**src/rtl/cpu_pkg.sv**
```systemverilog
`default_nettype none
// ============================================================================
// Module      : cpu_pkg
// Description : Shared opcodes, control-word layout and aluOp encodings.
// Revision    : 1.0 - initial release
// ============================================================================
package cpu_pkg;
    localparam int c_XLEN    = 16;
    localparam int c_REG_AW  = 4;
    localparam int c_NUM_REG = 16;

    localparam logic [3:0] c_OP_NOP   = 4'h0;
    localparam logic [3:0] c_OP_ADD   = 4'h1;
    localparam logic [3:0] c_OP_SUB   = 4'h2;
    localparam logic [3:0] c_OP_AND   = 4'h3;
    localparam logic [3:0] c_OP_OR    = 4'h4;
    localparam logic [3:0] c_OP_XOR   = 4'h5;
    localparam logic [3:0] c_OP_SLL   = 4'h6;
    localparam logic [3:0] c_OP_SRL   = 4'h7;
    localparam logic [3:0] c_OP_LOAD  = 4'h8;
    localparam logic [3:0] c_OP_STORE = 4'h9;
    localparam logic [3:0] c_OP_VADD  = 4'hA;

    localparam int c_BIT_VWRE   = 9;
    localparam int c_BIT_LOAD   = 8;
    localparam int c_BIT_WRE    = 7;
    localparam int c_BIT_MEMWE  = 6;
    localparam int c_WBSEL_LSB  = 4;
    localparam int c_ALUOP_LSB  = 0;

    localparam logic [1:0] c_WB_ALU  = 2'b00;
    localparam logic [1:0] c_WB_MEM  = 2'b01;
    localparam logic [1:0] c_WB_VEC  = 2'b10;

    localparam logic [3:0] c_ALU_ADD  = 4'b0000;
    localparam logic [3:0] c_ALU_SUB  = 4'b0001;
    localparam logic [3:0] c_ALU_AND  = 4'b0010;
    localparam logic [3:0] c_ALU_OR   = 4'b0011;
    localparam logic [3:0] c_ALU_XOR  = 4'b0100;
    localparam logic [3:0] c_ALU_SLL  = 4'b0101;
    localparam logic [3:0] c_ALU_SRL  = 4'b0110;
    localparam logic [3:0] c_ALU_VADD = 4'b0111;

    // Only defined opcodes read registers, so only they can suffer a load-use hazard.
    function automatic logic op_is_defined(input logic [3:0] op);
        return (op != c_OP_NOP) && (op <= c_OP_VADD);
    endfunction

    function automatic logic [15:0] decode_ctrl(input logic [3:0] op);
        logic [15:0] ctrl;
        ctrl = '0;
        case (op)
            c_OP_ADD:   begin ctrl[c_BIT_WRE] = 1'b1; ctrl[c_ALUOP_LSB +: 4] = c_ALU_ADD; end
            c_OP_SUB:   begin ctrl[c_BIT_WRE] = 1'b1; ctrl[c_ALUOP_LSB +: 4] = c_ALU_SUB; end
            c_OP_AND:   begin ctrl[c_BIT_WRE] = 1'b1; ctrl[c_ALUOP_LSB +: 4] = c_ALU_AND; end
            c_OP_OR:    begin ctrl[c_BIT_WRE] = 1'b1; ctrl[c_ALUOP_LSB +: 4] = c_ALU_OR;  end
            c_OP_XOR:   begin ctrl[c_BIT_WRE] = 1'b1; ctrl[c_ALUOP_LSB +: 4] = c_ALU_XOR; end
            c_OP_SLL:   begin ctrl[c_BIT_WRE] = 1'b1; ctrl[c_ALUOP_LSB +: 4] = c_ALU_SLL; end
            c_OP_SRL:   begin ctrl[c_BIT_WRE] = 1'b1; ctrl[c_ALUOP_LSB +: 4] = c_ALU_SRL; end
            c_OP_LOAD: begin
                ctrl[c_BIT_WRE]          = 1'b1;
                ctrl[c_BIT_LOAD]         = 1'b1;
                ctrl[c_WBSEL_LSB +: 2]   = c_WB_MEM;
                ctrl[c_ALUOP_LSB +: 4]   = c_ALU_ADD;
            end
            c_OP_STORE: begin
                ctrl[c_BIT_MEMWE]        = 1'b1;
                ctrl[c_ALUOP_LSB +: 4]   = c_ALU_ADD;
            end
            c_OP_VADD: begin
                ctrl[c_BIT_VWRE]         = 1'b1;
                ctrl[c_WBSEL_LSB +: 2]   = c_WB_VEC;
                ctrl[c_ALUOP_LSB +: 4]   = c_ALU_VADD;
            end
            default:    ctrl = '0;
        endcase
        return ctrl;
    endfunction
endpackage
`default_nettype wire

```
**src/rtl/decode_stage_if.sv**
```systemverilog
`default_nettype none
// ============================================================================
// Module      : decode_stage_if
// Description : Pipeline-side signal bundle of the decode stage.
// Revision    : 1.0 - initial release
// ============================================================================
interface decode_stage_if;
    import cpu_pkg::*;

    logic [c_XLEN-1:0]   instr_fetch;
    logic                flush;
    logic                load_execute;
    logic [c_REG_AW-1:0] rd_execute;
    logic                wb_we;
    logic [c_REG_AW-1:0] wb_rd;
    logic [c_XLEN-1:0]   wb_data;
    logic [c_XLEN-1:0]   nop_mux_output;
    logic [c_XLEN-1:0]   srcA;
    logic [c_XLEN-1:0]   srcB;
    logic [c_REG_AW-1:0] rs1_decode;
    logic [c_REG_AW-1:0] rs2_decode;
    logic [c_REG_AW-1:0] rd_decode;
    logic                stall_fetch;

    modport master (
        output instr_fetch, flush, load_execute, rd_execute, wb_we, wb_rd, wb_data,
        input  nop_mux_output, srcA, srcB, rs1_decode, rs2_decode, rd_decode, stall_fetch
    );

    modport slave (
        input  instr_fetch, flush, load_execute, rd_execute, wb_we, wb_rd, wb_data,
        output nop_mux_output, srcA, srcB, rs1_decode, rs2_decode, rd_decode, stall_fetch
    );
endinterface
`default_nettype wire

```
**src/rtl/register_file.sv**
```systemverilog
`default_nettype none
// ============================================================================
// Module      : register_file
// Description : 16x16 register file, 2 read / 1 write, R0 = 0, write bypass.
// Revision    : 1.0 - initial release
// ============================================================================
module register_file
    import cpu_pkg::*;
(
    input  wire logic                clk,
    input  wire logic                reset,
    input  wire logic [c_REG_AW-1:0] i_rs1_addr,
    input  wire logic [c_REG_AW-1:0] i_rs2_addr,
    output logic      [c_XLEN-1:0]   o_rs1_data,
    output logic      [c_XLEN-1:0]   o_rs2_data,
    input  wire logic                i_we,
    input  wire logic [c_REG_AW-1:0] i_wr_addr,
    input  wire logic [c_XLEN-1:0]   i_wr_data
);
    logic [c_XLEN-1:0] r_regs [c_NUM_REG];
    logic              w_wr_en;

    assign w_wr_en = i_we && (i_wr_addr != '0);

    always_ff @(posedge clk) begin
        if (reset) begin
            for (int i = 0; i < c_NUM_REG; i++) begin
                r_regs[i] <= '0;
            end
        end else if (w_wr_en) begin
            r_regs[i_wr_addr] <= i_wr_data;
        end
    end

    // Same-cycle writeback wins over the stored value so decode sees fresh data.
    always_comb begin
        o_rs1_data = '0;
        o_rs2_data = '0;
        if (i_rs1_addr != '0) begin
            o_rs1_data = (w_wr_en && (i_wr_addr == i_rs1_addr)) ? i_wr_data : r_regs[i_rs1_addr];
        end
        if (i_rs2_addr != '0) begin
            o_rs2_data = (w_wr_en && (i_wr_addr == i_rs2_addr)) ? i_wr_data : r_regs[i_rs2_addr];
        end
    end
endmodule
`default_nettype wire

```
**src/rtl/decode_stage.sv**
```systemverilog
`default_nettype none
// ============================================================================
// Module      : decode_stage
// Description : IF/ID register, opcode decode, register read, load-use stall.
// Revision    : 1.0 - initial release
// ============================================================================
module decode_stage
    import cpu_pkg::*;
(
    input  wire logic      clk,
    input  wire logic      reset,
    decode_stage_if.slave  bus
);
    logic [c_XLEN-1:0]   r_instr_id;
    logic [3:0]          w_opcode;
    logic [c_REG_AW-1:0] w_rd;
    logic [c_REG_AW-1:0] w_rs1;
    logic [c_REG_AW-1:0] w_rs2;
    logic                w_stall;
    logic [c_XLEN-1:0]   w_ctrl;

    assign w_opcode = r_instr_id[15:12];
    assign w_rd     = r_instr_id[11:8];
    assign w_rs1    = r_instr_id[7:4];
    assign w_rs2    = r_instr_id[3:0];

    assign w_stall = bus.load_execute
                  && (bus.rd_execute != '0)
                  && ((bus.rd_execute == w_rs1) || (bus.rd_execute == w_rs2))
                  && op_is_defined(w_opcode);

    // Flush outranks stall so a taken branch can squash a stalled instruction.
    always_ff @(posedge clk) begin
        if (reset) begin
            r_instr_id <= '0;
        end else if (bus.flush) begin
            r_instr_id <= '0;
        end else if (!w_stall) begin
            r_instr_id <= bus.instr_fetch;
        end
    end

    assign w_ctrl             = decode_ctrl(w_opcode);
    assign bus.nop_mux_output = w_stall ? '0 : w_ctrl;
    assign bus.stall_fetch    = w_stall;
    assign bus.rs1_decode     = w_rs1;
    assign bus.rs2_decode     = w_rs2;
    assign bus.rd_decode      = w_rd;

    register_file u_register_file (
        .clk        (clk),
        .reset      (reset),
        .i_rs1_addr (w_rs1),
        .i_rs2_addr (w_rs2),
        .o_rs1_data (bus.srcA),
        .o_rs2_data (bus.srcB),
        .i_we       (bus.wb_we),
        .i_wr_addr  (bus.wb_rd),
        .i_wr_data  (bus.wb_data)
    );
endmodule
`default_nettype wire

```
**src/flat_wrapper.sv**
```systemverilog
// flat-port wrapper written by rule: the top's interface ports become plain ports
module decode_stage_flat import cpu_pkg::*;
  (clk, reset, bus_instr_fetch, bus_flush, bus_load_execute, bus_rd_execute, bus_wb_we, bus_wb_rd, bus_wb_data, bus_nop_mux_output, bus_srcA, bus_srcB, bus_rs1_decode, bus_rs2_decode, bus_rd_decode, bus_stall_fetch);
  decode_stage_if bus_i ();
  input  wire logic clk;
  input  wire logic reset;
  input wire logic [$bits(bus_i.instr_fetch)-1:0] bus_instr_fetch;
  input wire logic [$bits(bus_i.flush)-1:0] bus_flush;
  input wire logic [$bits(bus_i.load_execute)-1:0] bus_load_execute;
  input wire logic [$bits(bus_i.rd_execute)-1:0] bus_rd_execute;
  input wire logic [$bits(bus_i.wb_we)-1:0] bus_wb_we;
  input wire logic [$bits(bus_i.wb_rd)-1:0] bus_wb_rd;
  input wire logic [$bits(bus_i.wb_data)-1:0] bus_wb_data;
  output wire logic [$bits(bus_i.nop_mux_output)-1:0] bus_nop_mux_output;
  output wire logic [$bits(bus_i.srcA)-1:0] bus_srcA;
  output wire logic [$bits(bus_i.srcB)-1:0] bus_srcB;
  output wire logic [$bits(bus_i.rs1_decode)-1:0] bus_rs1_decode;
  output wire logic [$bits(bus_i.rs2_decode)-1:0] bus_rs2_decode;
  output wire logic [$bits(bus_i.rd_decode)-1:0] bus_rd_decode;
  output wire logic [$bits(bus_i.stall_fetch)-1:0] bus_stall_fetch;
  assign bus_i.instr_fetch = bus_instr_fetch;
  assign bus_i.flush = bus_flush;
  assign bus_i.load_execute = bus_load_execute;
  assign bus_i.rd_execute = bus_rd_execute;
  assign bus_i.wb_we = bus_wb_we;
  assign bus_i.wb_rd = bus_wb_rd;
  assign bus_i.wb_data = bus_wb_data;
  assign bus_nop_mux_output = bus_i.nop_mux_output;
  assign bus_srcA = bus_i.srcA;
  assign bus_srcB = bus_i.srcB;
  assign bus_rs1_decode = bus_i.rs1_decode;
  assign bus_rs2_decode = bus_i.rs2_decode;
  assign bus_rd_decode = bus_i.rd_decode;
  assign bus_stall_fetch = bus_i.stall_fetch;
  decode_stage u_core (.clk(clk), .reset(reset), .bus(bus_i));
endmodule
```
**config.mk**
```make
export PLATFORM = asap7
export DESIGN_NAME = decode_stage_flat
export DESIGN_NICKNAME = d
export VERILOG_FILES = /design/src/rtl/cpu_pkg.sv /design/src/rtl/decode_stage_if.sv /design/src/rtl/register_file.sv /design/src/rtl/decode_stage.sv /design/src/flat_wrapper.sv
export SDC_FILE = /design/constraint.sdc
export NUM_CORES = 1
export LEC_CHECK = 0
export CAP_MARGIN = 20
export CORE_UTILIZATION = 44
export CORNER = TC
export CTS_CLUSTER_DIAMETER = 8
export DETAILED_ROUTE_END_ITERATION = 8
export DONT_BUFFER_PORTS = 1
export SLEW_MARGIN = 15
export SYNTH_ARGS = -nofsm -noshare
export SYNTH_HDL_FRONTEND = slang
export SYNTH_SLANG_ARGS = --single-unit
```
**constraint.sdc**
```tcl
# times in ps, capacitances in fF
create_clock -name clk -period 357 [get_ports clk]
set_input_delay 71.4 -clock clk [delete_from_list [all_inputs] [get_ports clk]]
set_output_delay 71.4 -clock clk [all_outputs]
set_load 0.5 [all_outputs]
```
==> metrics.txt, run 1 <==
XOR/XNOR Fraction of Synth Area=1.15%; register area=77.1 um2; Pwr Total=2.27 mW; simple-gate portion of the synthesized area=13.8%; clock transition at the registers of the reported paths=18 ps; main combinational cell family by area after synthesis=compound AO/OA/AOI/OAI gates; worst vdd ir=3.73 mV; skew final=5.64 ps; Port-buffer cells=0; sequential share of the synthesized area=approximately 32%; Core Util, Final=49.3%; ys async rst share=0%; worst r2r src=u_core.r_instr_id[6]; Compound-Gate Fraction of Synth Area=42.9%; First-pass DRT Iterations=5; DR iter-0 viols=between 400 and 500; worst path arrival time=378 ps; post-synthesis area per instance=0.125 um2; most frequent cells in the layout=OA21x2 (296), DFFHQNx1 (260), OAI21x1 (188); Hold Path Sink=u_core.r_instr_id[9]; die area=637 um2; DP Cell Count=1964; CTS tree=built; starting density of the core=between 40% and 50%; largest net degree at the start of global routing=192; Leakage=288 nW; Remaining DRCs=0; Die Wd=between 20 and 30 um; status=complete, but fails checks; Routed Antenna Nets=0; CTS sink cnt=264; Critical Path Source Type=register; post-synthesis adder-cell area fraction=0%; Worst Path Max Fanout=19; Sequential Power Share=41.0%; CP required=286 ps; Non-Filler Instances=2080; post-layout min period=449 ps; DR WL/cell=3.52 um; WL final=7320 um; GRT Util Overall=between 10% and 20%; RSZ-0062 raised after global routing=true; die height=between 20 and 30 um; Worst Tran Pin Value=272 ps; Comb pwr share=between 15 and 20%; post-synthesis register bit count=approximately 260; Root Buffer=BUFx8; area of the mapped netlist=238 um2; pre-CTS setup slack=-3.91 ps; htree depth=1; fraction of the cycle the final worst path needs=126%; Slew Viols, Final=0; CTS buffer count=24; worst hold path depth=2; kind of critical path=reg2out; share of layout cells above drive strength 1=43.4%; MaxCap Viol Count=0; cells after synthesis=1898; Worst Hold Launch=bus_instr_fetch[9]; vias=19000; worst hold slack=5.91 ps; final setup fails=42; PD cells=8660 nW/um2; failing checks=setup timing; final hold vios=0; DP HPWL=about 4600 um; Main synth FF type=DFFHQNx1; # IOs=106; multi-input logic area=139 um2; Yosys warning count=1; most common cell after layout, fill and taps aside=OA21x2; R2R depth=8; vias per cell=9.13; core area=532 um2; Area Overhead vs Synth=10.3%; clk buf depth=3; P_sw=~0.64 mW; Antenna Cells=0; min-delay worst type=in2reg; switching power share of the total=28.4%; Placement Rows=85; global route overflow=0; vias in the first global route=approximately 16000; Cell variety after synth=37; # nets final=1939; Clk network pwr share=42.6%; post-route setup slack=-92.3 ps; max_slew headroom=14.9%; crit end category=primary output; Pint=1.62 mW; highest clock rate=2230 MHz; Clock Latency Late Sink=97 ps; GPL Wtd Cong=0.599; FF-to-FF setup slack=48 ps; first-pass GRT wire length=between 10000 and 15000 um; fill cell count=around 2600
## logic make-up after synthesis
group	after synthesis
buf+inv	341
flops	264
other cells	1
compound gates	914
xor+xnor	17
simple gates	361
## sequential cells by signal (all words and copies together) (netlist names), named ones only
| signal | flops |
|---|---|
| u_core.r_instr_id | 16 |
| u_core.u_register_file.r_regs | 240 |
## power by group through the flow
stage | combinational [mW] | sequential (mW) | clock, mW
detailed placement | 0.297 | 0.958 | 0
global placement | 0.296 | 0.958 | 0
floorplan | 0.287 | 0.954 | 0
finish | 0.372 | 0.930 | 0.967
CTS | 0.341 | 0.931 | 0.969
global route | 0.384 | 0.930 | 0.996
## worst max-delay path by stage
stage	start	endpoint	slack, ps	cells past startpoint
global placement	register	bus_srcB[10]	1	5
finish	register	bus_srcA[6]	-92	7
detailed placement	register	bus_srcB[10]	-4	5
floorplan	bus_rd_execute[3]	bus_nop_mux_output[9]	31	7
CTS	register	bus_srcB[5]	-86	8
global route	register	bus_srcA[9]	-104	7
## worst max-delay path, cell delays in order (launching register included)
cell	delay (ps)
DFFHQNx3	80
BUFx6f	32
BUFx12f	23
AND2x2	30
AO21x1	22
AO221x1	33
OAI22x1	18
OA21x2	27
## repair_timing
action | in CTS | in global routing
setup buffers | 12 | 9
hold buffers | 33 | 2
resized for setup | 81 | 31
pin swaps | 40 | 20
setup endpoints to repair | 42 | 42
gates cloned | 10 | 6
endpoints found under the hold margin | 264 | 2
## final cells by class
type,count,share of cell area (%)
Clock buffer,27,3.14
Inverter,119,2.06
Multi-Input combinational cell,1293,52.9
Clock inverter,15,1.50
Tie cell,7,0.117
Sequential cell,264,29.4
Tap cell,170,1.89
Timing Repair Buffer,185,8.92
## Yosys cell counts, types with 27 or more instances
cell	count	share of area [%]
AOI22x1	27	1.7
OAI21x1	188	9.2
AND2x2	157	5.8
BUFx3	44	1.6
AO21x1	172	6.3
AO221x1	38	2.3
BUFx2	161	4.9
NAND2x1	83	3.1
OA21x2	296	13
OA211x2	85	4.2
OR3x1	51	1.9
INVx1	117	2.2
AO32x1	51	2.5
DFFHQNx1	264	32
## layer usage
metal | track usage, % | wire length (um) | vias to the layer above
M1 | - | - | 6732
M7 | 0 | 0 | -
M2 | 31.5 | 2720 | 10600
M6 | 0 | 3 | 0
M5 | 1.84 | 161 | 2
M3 | 26.2 | 3460 | 1472
M4 | 4.45 | 975 | 136
## through the flow
| step | setup TNS, ps | area, um2 |
|---|---|---|
| final | -3095 | 262 |
| after global routing | -3520 | 262 |
| after CTS | -3021 | 258 |
| after detailed placement | -8.16 | 237 |
| after global placement | 0 | 237 |
| after floorplan | 0 | 238 |
Power figures use the tool's default switching activity.
==> run 2, diff against run 1 <==
CORE_UTILIZATION = 50   (was 44)
PLACE_DENSITY = 0.68   (was unset)
==> metrics.txt, run 2 (synthesized netlist as in run 1, its figures left out) <==
final setup fails=42; Worst Tran Pin Value=roughly 160 ps; status=complete, but fails checks; Port-buffer cells=0; FF-to-FF setup slack=between 30 and 40 ps; DR WL/cell=around 3.2 um; RSZ-0062 raised after global routing=true; Area Overhead vs Synth=6.70%; Clock Latency Late Sink=91 ps; # nets final=1894; vias per cell=between 9 and 10; Slew Viols, Final=0; worst hold path depth=2; Antenna Cells=0; highest clock rate=2280 MHz; Remaining DRCs=0; fraction of the cycle the final worst path needs=123%; Routed Antenna Nets=0; Root Buffer=BUFx8; CTS buffer count=21; DP HPWL=between 4000 and 5000 um; final hold vios=0; post-route setup slack=-81.4 ps; max_slew headroom=49.1%; global route overflow=0; starting density of the core=50.5%; htree depth=1; DR iter-0 viols=roughly 590; CTS sink cnt=about 260; die area=~570 um2; largest register by flop count=u_core.u_register_file.r_regs; most frequent cells in the layout=OA21x2 (296), DFFHQNx1 (261), OAI21x1 (188); vias in the first global route=~16000; largest net degree at the start of global routing=about 190; worst path arrival time=roughly 370 ps; Largest register FFs=240; post-layout min period=between 400 and 500 ps; skew final=4.40 ps; Placement Rows=80; Regs by FF count=u_core.u_register_file.r_regs (240), u_core.r_instr_id (16); failing checks=setup timing; kind of critical path=reg2out; first-pass GRT wire length=9450 um; GRT Util Overall=about 13%; # IOs=106; vias=18400; CTS tree=built; MaxCap Viol Count=0; WL final=6550 um; worst hold slack=~7.4 ps; worst vdd ir=8.15 mV; Worst Path Max Fanout=25; Critical Path Source Type=register; R2R depth=8; clock transition at the registers of the reported paths=15 ps; min-delay worst type=in2reg; crit end category=primary output; CP required=286 ps; pre-CTS setup slack=-12.0 ps; GPL Wtd Cong=0.614; clk buf depth=3; die height=23.8 um; Leakage=273 nW; PD cells=8470 nW/um2; core area=470 um2; First-pass DRT Iterations=4; share of layout cells above drive strength 1=41.7%; Die Wd=23.8 um; most common cell after layout, fill and taps aside=OA21x2; Pwr Total=2.15 mW
## run 2: cell type report
cell class / count / area (um2)
repair buffers: 144 / 17.8
clock inverters: 10 / 2.39
clock buffers: 27 / 7.73
tie cells: 7 / 0.306
flip-flops and latches: 264 / 77.1
fillers: 2351 / 217
inverters: 119 / 5.35
well taps: 160 / 4.67
multi-input cells: 1292 / 138
## run 2: what timing repair did
item                                    CTS  global route
setup buffers                            12             2
hold endpoints to repair                264             5
cloned                                    4             1
hold buffers                             32             1
pin swaps                                 6             7
endpoints found under the setup margin   42            42
gates resized for setup                  41            20
## run 2: through the flow
| stage | util (%) | instances | TNS, ps | area (um2) |
|---|---|---|---|---|
| final | 53.9 | 2023 | -2693 | 254 |
| after global routing | 53.9 | 2023 | -3134 | 254 |
| after CTS | 53.6 | 2018 | -2614 | 252 |
| after detailed placement | 50.1 | 1933 | -92.7 | 235 |
| after global placement | 50.1 | 1933 | -48.6 | 235 |
| after floorplan | - | 1904 | 0 | 238 |
## run 2: layer usage
metal	track usage, %	share of wire, %	routed length, um	up-vias
M7	0	0	0	-
M6	0	0.061	4	0
M5	2.54	2.9	188	6
M4	4.02	14	915	163
M3	27.7	49	3200	1457
M2	31.1	34	2240	10200
M1	-	-	-	6638
## run 2: worst paths after layout
path                                       startpoint                             endpoint
setup / recovery                             register                         bus_srcB[14]
setup reg to reg                 u_core.r_instr_id[4]                 u_core.r_instr_id[2]
hold reg to reg   u_core.u_register_file.r_regs[1][1]  u_core.u_register_file.r_regs[1][1]
hold / removal                                  reset  u_core.u_register_file.r_regs[2][5]
## run 2: worst max-delay path, cell delays in order, from the launching register on
cell and delay (ps):
DFFHQNx3 73, BUFx6f 27, BUFx24 30, AND2x4 29
AO21x1 24, AOI22x1 18, OA211x2 34, OA21x2 24
## run 2: report_power, final
part           switching [mW]  internal (mW)
clock                   0.388          0.485
combinational           0.171          0.173
sequential             0.0214          0.909
total                   0.581           1.57
==> run 3, diff against run 2 <==
HOLD_SLACK_MARGIN = 12.0   (was unset)
SETUP_SLACK_MARGIN = 5.0   (was unset)
==> metrics.txt, run 3 (synthesized netlist as in run 1, its figures left out) <==
status=complete, but fails checks; failing checks=setup timing; M4 Usage GRT=4.16%; die height=23.8 um; switching power share of the total=27.4%; max_slew headroom=around a quarter; P_sw=0.594 mW; Largest register FFs=240; most frequent cells in the layout=OA21x2 (296), DFFHQNx1 (261), OAI21x1 (188); worst hold slack=10.0 ps; TNS Setup=-2794 ps; routed wl M4=roughly 1000 um; Pint=1.57 mW; fin area=257 um2; fraction of the cycle the final worst path needs=122%; die area=566 um2; min-delay worst type=in2reg; GRT Util Overall=13.6%; CTS tree=built; Comb pwr share=16.8%; Area after DPL=235 um2; post-route setup slack=-79.6 ps; M2 Use GR=31.4%; slowest stage delay, CP=67 ps; RSZ-0062 raised after global routing=true; Sequential Power Share=between 40% and 50%; CTS buffer count=21; DP Cell Count=between 1500 and 2000; final setup fails=42; M3 Track Usage GR=~28%; DR WL/cell=3.30 um; Routed Antenna Nets=0; MaxCap Viol Count=0; Root Buffer=BUFx8; critical path cell sequence=BUFx6f -> BUFx24 -> NAND2x1 -> OA211x2 -> OR3x1 -> AO22x2 -> OA21x2; CP required=286 ps; Area Overhead vs Synth=8.24%; Regs by FF count=u_core.u_register_file.r_regs (240), u_core.r_instr_id (16); Clock Latency Late Sink=91 ps; Placement Rows=80; skew final=4.87 ps; share of layout cells above drive strength 1=between 40% and 50%; clock transition at the registers of the reported paths=15 ps; fill cell count=2369; htree depth=1; M3 routed wirelength=3300 um; Port-buffer cells=0; Worst Tran Pin Value=242 ps; largest net degree at the start of global routing=192; Buf/Inv on CP=2; crit end category=primary output; post-layout min period=about 440 ps; routed length on M2=2280 um; Clk network pwr share=40.3%; # nets final=1928; worst path arrival time=365 ps; CTS sink cnt=approximately 260; global route overflow=0; DP HPWL=between 4000 and 5000 um; Remaining DRCs=0; # IOs=around 110; starting density of the core=50.5%; Slew Viols, Final=0; vias in the first global route=15800; Pwr Total=2.17 mW; WL final=between 6000 and 7000 um; core area=470 um2; pre-CTS setup slack=-12.0 ps; Critical Path Source Type=register; highest clock rate=2290 MHz; Core Util, Final=54.7%; First-pass DRT Iterations=4; most common cell after layout, fill and taps aside=OA21x2; CP top delay family=compound AO/OA/AOI/OAI gates; Leakage=between 200 and 300 nW; Slowest cell on crit path=DFFHQNx3; first-pass GRT wire length=about 9500 um; DR iter-0 viols=around 580; Worst Path Max Fanout=25; Non-Filler Instances=2057; kind of critical path=reg2out; largest register by flop count=u_core.u_register_file.r_regs; final hold vios=0; clk buf depth=3; vias=18800; PD cells=8430 nW/um2; grt peak-use layer=M2; Antenna Cells=0; Die Wd=about 24 um; worst vdd ir=about 8 mV; GPL Wtd Cong=around 0.61; vias per cell=9.12
-- run 3: cell types whose count changed in the layout (fill, tap and decap cells not counted), sizes merged --
cell and change:
BUF +34
-- run 3: what timing repair did --
item                                    CTS  global route
hold buffers                             56             7
endpoints found under the setup margin   42            43
hold endpoints to repair                264            42
pin swaps                                 6            12
resized for setup                        41            38
cloned                                    4             3
setup buffers                            12             4
-- run 3: worst min-delay path: stages --
cell	delay [ps]
OR3x1	15
INVx1	6
AO21x1	17
-- run 3: power groups by stage --
stage / Clock, mW / Sequential (mW) / Combinational (mW)
after detailed placement: 0 / 0.959 / 0.292
after global routing: 0.903 / 0.930 / 0.375
final: 0.874 / 0.931 / 0.364
after floorplan: 0 / 0.954 / 0.287
after CTS: 0.875 / 0.931 / 0.333
after global placement: 0 / 0.959 / 0.290
-- run 3: final timing paths --
path	start	end	slack, ps	cells past startpoint
worst max-delay path	register	bus_srcB[11]	-80	7
worst min-delay path	reset	u_core.u_register_file.r_regs[12][11]	10	3
worst max register to register	u_core.r_instr_id[4]	u_core.r_instr_id[2]	19	10
worst min register to register	u_core.u_register_file.r_regs[2][7]	u_core.u_register_file.r_regs[2][7]	67	2
-- run 3: final cells by class --
class	count	area, um2	share of cell area [%]
multi-input cells	1292	138	53.8
flip-flops and latches	264	77.1	30.0
repair buffers	178	21.2	8.24
clock buffers	27	7.73	3.00
inverters	119	5.39	2.10
well taps	160	4.67	1.81
clock inverters	10	2.39	0.930
tie cells	7	0.306	0.119
-- run 3: layer usage --
layer | vias to the layer above | share of wire (%)
M1 | 6706 | -
M2 | 10300 | 34
M3 | 1582 | 49
M4 | 198 | 14
M5 | 6 | 3.1
M6 | 0 | 0.015
M7 | - | 0
